--- config.mk ---
export PLATFORM = asap7
export DESIGN_NAME = chrom_eval_engine_flat
export DESIGN_NICKNAME = d
export VERILOG_FILES = /design/src/rtl/chrom_eval_if.sv /design/src/rtl/chrom_eval_engine.sv /design/src/flat_wrapper.sv
export SDC_FILE = /design/constraint.sdc
export NUM_CORES = 2
export LEC_CHECK = 0
export BUFFER_PORTS_ARGS = -buffer_cell BUFx2_ASAP7_75t_R
export CAP_MARGIN = 10
export CORE_AREA = 1 1 65.1 65.3
export CORNER = BC
export DETAILED_ROUTE_END_ITERATION = 6
export DIE_AREA = 0 0 66.1 66.3
export GPL_ROUTABILITY_DRIVEN = 0
export PLACE_DENSITY = 0.41
export SKIP_LAST_GASP = 1
export SYNTH_ARGS = -nofsm -noshare
export SYNTH_HDL_FRONTEND = slang
export SYNTH_SLANG_ARGS = --single-unit
export TNS_END_PERCENT = 5
--- constraint.sdc ---
# times in ps, capacitances in fF
create_clock -name iClock -period 1030 [get_ports iClock]
set_input_delay 51.5 -clock iClock [delete_from_list [all_inputs] [get_ports iClock]]
set_output_delay 51.5 -clock iClock [all_outputs]
set_load 5 [all_outputs]
--- src/rtl/chrom_eval_if.sv ---
// Control handshake and trace port of the chromosome evaluator.
// The engine uses the slave modport; whoever drives start/ack uses master.
interface chrom_eval_if #(
  parameter int IN_W   = 8,
  parameter int OUT_W  = 8,
  parameter int ADDR_W = 15
);
  logic                        iStart;
  logic                        iAck;
  logic                        oReady;
  logic                        oDone;
  logic                        oPass;
  logic                        oTraceWe;
  logic [ADDR_W-1:0]           oTraceAddr;
  logic [IN_W+8+2*OUT_W-1:0]   oTraceData;
  logic                        oTraceOverflow;

  modport slave (
    input  iStart, iAck,
    output oReady, oDone, oPass, oTraceWe, oTraceAddr, oTraceData, oTraceOverflow
  );

  modport master (
    output iStart, iAck,
    input  oReady, oDone, oPass, oTraceWe, oTraceAddr, oTraceData, oTraceOverflow
  );
endinterface

--- src/rtl/chrom_eval_engine.sv ---
// Chromosome fitness evaluator: drives stored vectors into a phenotype circuit,
// samples its outputs after a settle window and accumulates per-bit error counts.
module chrom_eval_engine #(
  parameter int IN_W             = 8,
  parameter int OUT_W            = 8,
  parameter int SEQ_DEPTH        = 64,
  parameter int CNT_W            = 32,
  parameter int ADDR_W           = 15,
  parameter int NUM_RETRIES      = 3,
  parameter int CYCLES_TO_IGNORE = 10
) (
  input  logic                       iClock,
  input  logic                       iReset,
  chrom_eval_if.slave                ctrl,
  input  logic [7:0]                 iSeqLen,
  input  logic [15:0]                iSettleCycles,
  input  logic                       iAbortOnError,
  input  logic [SEQ_DEPTH*IN_W-1:0]  iInputSequence,
  input  logic [SEQ_DEPTH*OUT_W-1:0] iExpectedOutput,
  input  logic [SEQ_DEPTH*OUT_W-1:0] iValidOutput,
  input  logic [OUT_W-1:0]           iDutOut,
  output logic [IN_W-1:0]            oDutIn,
  output logic                       oDutClear,
  output logic [OUT_W*CNT_W-1:0]     oErrorSums,
  output logic [CNT_W+3:0]           oTotalErrors,
  output logic [2:0]                 oState
);
  typedef enum logic [2:0] {
    IDLE  = 3'd0,
    CLEAR = 3'd1,
    LOAD  = 3'd2,
    APPLY = 3'd3,
    CHECK = 3'd4,
    DONE  = 3'd5
  } state_t;

  localparam logic [15:0]       IGNORE_C     = 16'(CYCLES_TO_IGNORE);
  localparam logic [15:0]       MIN_SETTLE_C = 16'(CYCLES_TO_IGNORE + 1);
  localparam logic [7:0]        DEPTH_C      = 8'(SEQ_DEPTH);
  localparam logic [7:0]        RETRIES_C    = 8'(NUM_RETRIES);
  localparam logic [ADDR_W-1:0] ADDR_ONE_C   = ADDR_W'(1);
  localparam logic [CNT_W-1:0]  CNT_ONE_C    = CNT_W'(1);

  state_t                        state_r, stateNext_s;
  logic [7:0]                    seqLen_r, idx_r, retry_r;
  logic [15:0]                   settle_r, cycle_r;
  logic                          abort_r, pass_r, overflow_r;
  logic [OUT_W-1:0]              flag_r;
  logic [OUT_W-1:0][CNT_W-1:0]   errCnt_r;
  logic [IN_W-1:0]               dutIn_r;
  logic [ADDR_W-1:0]             traceAddr_r;

  logic [IN_W-1:0]               inVec_s;
  logic [OUT_W-1:0]              expVec_s, validVec_s, mismatch_s, hit_s;
  logic                          sampleEn_s, lastCycle_s, lastVec_s, anyHit_s;
  logic                          totalZero_s, retryLeft_s;
  logic [CNT_W+3:0]              total_s;
  logic [7:0]                    lenClamp_s;
  logic [15:0]                   settleClamp_s;

  assign inVec_s     = iInputSequence[idx_r*IN_W +: IN_W];
  assign expVec_s    = iExpectedOutput[idx_r*OUT_W +: OUT_W];
  assign validVec_s  = iValidOutput[idx_r*OUT_W +: OUT_W];
  assign mismatch_s  = (iDutOut ^ expVec_s) & validVec_s;
  assign sampleEn_s  = (cycle_r >= IGNORE_C);
  // hit_s folds the current cycle in so the final settle cycle is sampled too
  assign hit_s       = flag_r | (sampleEn_s ? mismatch_s : {OUT_W{1'b0}});
  assign anyHit_s    = |hit_s;
  assign lastCycle_s = (cycle_r == settle_r - 16'd1);
  assign lastVec_s   = (idx_r == seqLen_r - 8'd1);
  assign totalZero_s = (total_s == {(CNT_W+4){1'b0}});
  assign retryLeft_s = (retry_r < RETRIES_C);

  // Configuration clamping and error total
  always_comb begin
    lenClamp_s = iSeqLen;
    if (iSeqLen == 8'd0) begin
      lenClamp_s = 8'd1;
    end else if (iSeqLen > DEPTH_C) begin
      lenClamp_s = DEPTH_C;
    end else begin
      lenClamp_s = iSeqLen;
    end
    settleClamp_s = (iSettleCycles < MIN_SETTLE_C) ? MIN_SETTLE_C : iSettleCycles;
    total_s = {(CNT_W+4){1'b0}};
    for (int b = 0; b < OUT_W; b++) begin
      total_s = total_s + {4'b0000, errCnt_r[b]};
    end
  end

  // State register
  always_ff @(posedge iClock) begin
    if (iReset) begin
      state_r <= IDLE;
    end else begin
      state_r <= stateNext_s;
    end
  end

  // Next-state logic
  always_comb begin
    stateNext_s = state_r;
    case (state_r)
      IDLE:  stateNext_s = ctrl.iStart ? CLEAR : IDLE;
      CLEAR: stateNext_s = LOAD;
      LOAD:  stateNext_s = APPLY;
      APPLY: begin
        if (!lastCycle_s) begin
          stateNext_s = APPLY;
        end else if (abort_r && anyHit_s) begin
          stateNext_s = DONE;
        end else if (lastVec_s) begin
          stateNext_s = CHECK;
        end else begin
          stateNext_s = LOAD;
        end
      end
      CHECK: stateNext_s = (totalZero_s && retryLeft_s) ? LOAD : DONE;
      DONE:  stateNext_s = ctrl.iAck ? IDLE : DONE;
      default: stateNext_s = IDLE;
    endcase
  end

  // Datapath: configuration, vector drive, sampling, counters and trace address
  always_ff @(posedge iClock) begin
    if (iReset) begin
      seqLen_r    <= 8'd0;
      idx_r       <= 8'd0;
      retry_r     <= 8'd0;
      settle_r    <= 16'd0;
      cycle_r     <= 16'd0;
      abort_r     <= 1'b0;
      pass_r      <= 1'b0;
      overflow_r  <= 1'b0;
      flag_r      <= {OUT_W{1'b0}};
      errCnt_r    <= '0;
      dutIn_r     <= {IN_W{1'b0}};
      traceAddr_r <= {ADDR_W{1'b0}};
    end else begin
      case (state_r)
        IDLE: begin
          if (ctrl.iStart) begin
            seqLen_r    <= lenClamp_s;
            settle_r    <= settleClamp_s;
            abort_r     <= iAbortOnError;
            idx_r       <= 8'd0;
            retry_r     <= 8'd0;
            pass_r      <= 1'b0;
            overflow_r  <= 1'b0;
            errCnt_r    <= '0;
            traceAddr_r <= {ADDR_W{1'b0}};
          end
        end
        CLEAR: dutIn_r <= {IN_W{1'b0}};
        LOAD: begin
          dutIn_r <= inVec_s;
          cycle_r <= 16'd0;
          flag_r  <= {OUT_W{1'b0}};
        end
        APPLY: begin
          cycle_r <= cycle_r + 16'd1;
          flag_r  <= hit_s;
          if (!overflow_r) begin
            traceAddr_r <= traceAddr_r + ADDR_ONE_C;
            if (traceAddr_r == {ADDR_W{1'b1}}) begin
              overflow_r <= 1'b1;
            end
          end
          if (lastCycle_s) begin
            for (int b = 0; b < OUT_W; b++) begin
              if (hit_s[b] && (errCnt_r[b] != {CNT_W{1'b1}})) begin
                errCnt_r[b] <= errCnt_r[b] + CNT_ONE_C;
              end
            end
            if (!(abort_r && anyHit_s) && !lastVec_s) begin
              idx_r <= idx_r + 8'd1;
            end
          end
        end
        CHECK: begin
          // A clean run is repeated without re-clearing the phenotype
          if (totalZero_s && retryLeft_s) begin
            retry_r     <= retry_r + 8'd1;
            idx_r       <= 8'd0;
            traceAddr_r <= {ADDR_W{1'b0}};
          end
          pass_r <= totalZero_s && !retryLeft_s;
        end
        DONE: pass_r <= pass_r;
        default: pass_r <= 1'b0;
      endcase
    end
  end

  assign oDutIn              = dutIn_r;
  assign oDutClear           = (state_r == CLEAR);
  assign oErrorSums          = errCnt_r;
  assign oTotalErrors        = total_s;
  assign oState              = state_r;
  assign ctrl.oReady         = (state_r == IDLE);
  assign ctrl.oDone          = (state_r == DONE);
  assign ctrl.oPass          = pass_r;
  assign ctrl.oTraceWe       = (state_r == APPLY) && !overflow_r;
  assign ctrl.oTraceAddr     = traceAddr_r;
  assign ctrl.oTraceData     = {dutIn_r, idx_r, expVec_s, iDutOut};
  assign ctrl.oTraceOverflow = overflow_r;
endmodule
--- src/flat_wrapper.sv ---
// flat-port wrapper written by rule: the top's interface ports become plain ports
module chrom_eval_engine_flat 
#(
  parameter int IN_W             = 8,
  parameter int OUT_W            = 8,
  parameter int SEQ_DEPTH        = 64,
  parameter int CNT_W            = 32,
  parameter int ADDR_W           = 15,
  parameter int NUM_RETRIES      = 3,
  parameter int CYCLES_TO_IGNORE = 10
)
  (iClock, iReset, iSeqLen, iSettleCycles, iAbortOnError, iInputSequence, iExpectedOutput, iValidOutput, iDutOut, oDutIn, oDutClear, oErrorSums, oTotalErrors, oState, ctrl_iStart, ctrl_iAck, ctrl_oReady, ctrl_oDone, ctrl_oPass, ctrl_oTraceWe, ctrl_oTraceAddr, ctrl_oTraceData, ctrl_oTraceOverflow);
  chrom_eval_if #(.IN_W(IN_W), .OUT_W(OUT_W), .ADDR_W(ADDR_W)) ctrl_i ();
  input  logic iClock;
  input  logic iReset;
  input  logic [7:0] iSeqLen;
  input  logic [15:0] iSettleCycles;
  input  logic iAbortOnError;
  input  logic [SEQ_DEPTH*IN_W-1:0] iInputSequence;
  input  logic [SEQ_DEPTH*OUT_W-1:0] iExpectedOutput;
  input  logic [SEQ_DEPTH*OUT_W-1:0] iValidOutput;
  input  logic [OUT_W-1:0] iDutOut;
  output logic [IN_W-1:0] oDutIn;
  output logic oDutClear;
  output logic [OUT_W*CNT_W-1:0] oErrorSums;
  output logic [CNT_W+3:0] oTotalErrors;
  output logic [2:0] oState;
  input wire logic [$bits(ctrl_i.iStart)-1:0] ctrl_iStart;
  input wire logic [$bits(ctrl_i.iAck)-1:0] ctrl_iAck;
  output wire logic [$bits(ctrl_i.oReady)-1:0] ctrl_oReady;
  output wire logic [$bits(ctrl_i.oDone)-1:0] ctrl_oDone;
  output wire logic [$bits(ctrl_i.oPass)-1:0] ctrl_oPass;
  output wire logic [$bits(ctrl_i.oTraceWe)-1:0] ctrl_oTraceWe;
  output wire logic [$bits(ctrl_i.oTraceAddr)-1:0] ctrl_oTraceAddr;
  output wire logic [$bits(ctrl_i.oTraceData)-1:0] ctrl_oTraceData;
  output wire logic [$bits(ctrl_i.oTraceOverflow)-1:0] ctrl_oTraceOverflow;
  assign ctrl_i.iStart = ctrl_iStart;
  assign ctrl_i.iAck = ctrl_iAck;
  assign ctrl_oReady = ctrl_i.oReady;
  assign ctrl_oDone = ctrl_i.oDone;
  assign ctrl_oPass = ctrl_i.oPass;
  assign ctrl_oTraceWe = ctrl_i.oTraceWe;
  assign ctrl_oTraceAddr = ctrl_i.oTraceAddr;
  assign ctrl_oTraceData = ctrl_i.oTraceData;
  assign ctrl_oTraceOverflow = ctrl_i.oTraceOverflow;
  chrom_eval_engine #(.IN_W(IN_W), .OUT_W(OUT_W), .SEQ_DEPTH(SEQ_DEPTH), .CNT_W(CNT_W), .ADDR_W(ADDR_W), .NUM_RETRIES(NUM_RETRIES), .CYCLES_TO_IGNORE(CYCLES_TO_IGNORE)) u_core (.iClock(iClock), .iReset(iReset), .ctrl(ctrl_i), .iSeqLen(iSeqLen), .iSettleCycles(iSettleCycles), .iAbortOnError(iAbortOnError), .iInputSequence(iInputSequence), .iExpectedOutput(iExpectedOutput), .iValidOutput(iValidOutput), .iDutOut(iDutOut), .oDutIn(oDutIn), .oDutClear(oDutClear), .oErrorSums(oErrorSums), .oTotalErrors(oTotalErrors), .oState(oState));
endmodule
==> run metrics <==
Worst EP arrival=1008 ps; cell with the most instances after synthesis=INVx1; Worst R2R Start=u_core.oErrorSums[34]$_SDFFE_PP0P_; die width=66.1 um; clk buf depth=3; Req. time, crit path=~1100 ps; CTS tree=built; Tot GR Track Use=between 10% and 20%; Max rail drop VDD=1.98 mV; grt ovf=0; Hold Vio Cnt, Final=0; Post-Syn Instances=5546; hold crit path type=input port to flop; area of the core=between 0.004 and 0.005 mm2; Power Density=2030 mW/mm2; Worst-Skew Late Latency=70 ps; critical path peak fanout=14; Setup CP Type=flop to flop; clock sinks=about 350; relative slew slack=under 10%; YS warnings=1; FF+latch count, synth=between 300 and 400; critical path endpoint category=flop; Routed WL=slightly above 40 mm; R2R Setup Slk=~85 ps; die area=approximately 0.0044 mm2; final instance area=approximately 750 um2; Mapped Nets=7279; RSZ-0062 raised after global routing=no; initial core utilization=14.6%; first-pass GRT wire length=approximately 51 mm; slowest library cell on the worst path=FAx1; # rows=237; number of global-route vias before repair=around 57000; diode count=0; Setup TNS Final=0 ps; Worst Tran Pin Value=306 ps; fraction of layout cells with a size suffix above 1=about 49%; largest net degree at the start of global routing=110; Hold EP=u_core.settle_r[3]$_SDFFE_PP0P_; Period Utilization, post-route=about nine tenths; status=finished clean; sequential share of the synthesized area=roughly 17%; final-report max-slew violation count=0; IO buf count=approximately 1900; Tmin final=~950 ps; Reg clk slew, reported paths=approximately 17 ps; synthesis-to-layout area growth=25.0%; kind of start point of the critical path=flop; Hold Startpoint=iSettleCycles[3]; post-synth top area share=17.0%; Post-CTS Setup Inserts=0; vias per std cell=slightly above 8; most frequent cells after synthesis=INVx1, AO21x1, BUFx2; Synth area leaders=DFFHQNx1, AO21x1, OA211x2; Fmax achieved=about 1100 MHz; clock skew=around 10 ps; clock root cell=BUFx16f; Worst path most repeated cell=OA21x2; nets=around 9000; total CTS buffers=22; FF-to-FF End=u_core.ctrl.oTraceAddr[4]$_SDFFE_PP0P_; H-tree depth=1; CP max stage delay=a little under 80 ps; IO Count=approximately 1900; worst reg2reg path depth=31; Mean Syn Cell Area=0.108 um2; Async S/R FF share, synth=0%; chip height=approximately 66 um; Pleak=between 0.5 and 0.6 uW; Synth cell types=47; DP Area=approximately 730 um2; Filler cells=18100; Hold Path Cell Cnt=4; vias=63500; Most used DFF post-synth=DFFHQNx1; cell taking the most area after synthesis=DFFHQNx1; Post-Syn Area=roughly 600 um2; DR WL/cell=~5.2 um; detailed router's first-iteration violation count=1686; MaxCap Viol Count=0; Final setup viols=0; Residual DRC=0; post-route ant nets=0; post-DP HPWL=between 30 and 40 mm; First-pass DRT Iterations=5
[registers in the layout (all words and copies together), names as in the netlist]
register and flops:
u_core.cycle_r 16, u_core.ctrl.oTraceAddr 15, u_core.oErrorSums 256, u_core.oDutIn 8, u_core.seqLen_r 7, u_core.ctrl.oPass 1
u_core.idx_r 8, u_core.ctrl.oTraceOverflow 1, u_core.oState 3, u_core.flag_r 8, u_core.abort_r 1, u_core.settle_r 16
u_core.retry_r 8
[report_power, final]
part | internal (uW) | switching, uW | leakage [uW]
clock network | 345 | 221 | 0.0127
logic | 232 | 192 | 0.442
registers | 520 | 10.2 | 0.0578
total | 1100 | 424 | 0.512
[through the flow]
stage	instances	total power [uW]	hold slack, ps	util (%)	setup slack, ps
4_1_cts	7863	1530	0.287	18.3	82.9
3_5_place_dp	7802	972	36.4	17.9	91.1
6_report	7864	1520	9.48	18.3	84.8
3_3_place_gp	7802	971	35.8	17.9	87.5
5_1_grt	7864	1560	2.72	18.3	60.2
2_1_floorplan	5546	773	34.9	-	152
[placed cells by master (no fill, tap or decap), drive strengths merged, types with 4 or more instances in the layout]
cell type,count
INV,759
AO21,638
AND5,8
XOR2,78
AO22,8
AOI211,30
XNOR2,158
OAI21,115
OA31,4
AO33,7
OA22,13
MAJ,55
OR4,94
OR5,47
BUF,2051
NOR2,72
AOI21,75
NAND3,16
FA,160
OR2,165
AND4,13
AO32,15
NOR3,17
OAI22,10
DFFHQN,348
OA222,6
OA211,386
OR3,344
NAND2,432
AND3,289
AND2,428
AO221,193
OA21,98
[worst max-delay path: cells and delay by family (launching register included)]
family	cells	cell delay, ps
buf+inv	1	17
compound gates	15	353
fa+ha+maj	4	221
xor+xnor	3	87
simple gates	8	188
flops	1	59
[area by class of cell]
| class | instances | area (um2) | area share [%] |
|---|---|---|---|
| Tap cell | 713 | 20.8 | 2.78 |
| Clock inverter | 7 | 1.02 | 0.136 |
| Clock buffer | 32 | 11.7 | 1.56 |
| Multi-Input combinational cell | 3991 | 431 | 57.6 |
| Tie cell | 1 | 0.0437 | 0.00584 |
| Timing Repair Buffer | 2019 | 149 | 19.9 |
| Sequential cell | 348 | 102 | 13.6 |
| Inverter | 753 | 33.1 | 4.42 |
[metal layers]
metal | up-vias | wire (um) | GRT usage, %
M1 | 22000 | - | -
M2 | 34800 | 13400 | 20.2
M3 | 5314 | 18000 | 20.1
M4 | 1361 | 5910 | 6.64
M5 | 34 | 3660 | 5.46
M6 | 4 | 16 | 0.00140
M7 | - | 1 | 0
[cells by family after synthesis]
group	count (synthesis)	share of synthesized area, %
buffers and inverters	1206	11.1
other	1	0.00731
XOR/XNOR	236	6.32
adder cells (fa/ha/maj)	215	6.66
flip-flops	348	17.0
AO/OA/AOI/OAI	1615	29.9
AND/OR/NAND/NOR	1925	29.1
[repair_timing]
item,4_1_cts,5_1_grt
endpoints found under the hold margin,18,0
resized for setup,0,0
hold buffers,22,0
[worst max path at each step]
stage / slack [ps] / end / startpoint / cells past startpoint
6_report: 85 / u_core.ctrl.oTraceAddr[4]$_SDFFE_PP0P_ / u_core.oErrorSums[34]$_SDFFE_PP0P_ / 31
5_1_grt: 60 / u_core.ctrl.oTraceAddr[4]$_SDFFE_PP0P_ / u_core.oErrorSums[34]$_SDFFE_PP0P_ / 32
4_1_cts: 83 / oTotalErrors[34] / u_core.oErrorSums[34]$_SDFFE_PP0P_ / 28
3_5_place_dp: 91 / u_core.ctrl.oTraceAddr[4]$_SDFFE_PP0P_ / u_core.oErrorSums[34]$_SDFFE_PP0P_ / 31
3_3_place_gp: 88 / u_core.ctrl.oTraceAddr[2]$_SDFFE_PP0P_ / u_core.oErrorSums[34]$_SDFFE_PP0P_ / 32
2_1_floorplan: 152 / u_core.ctrl.oTraceAddr[11]$_SDFFE_PP0P_ / u_core.oErrorSums[37]$_SDFFE_PP0P_ / 33
No activity file was read; power rests on OpenSTA's default activity.
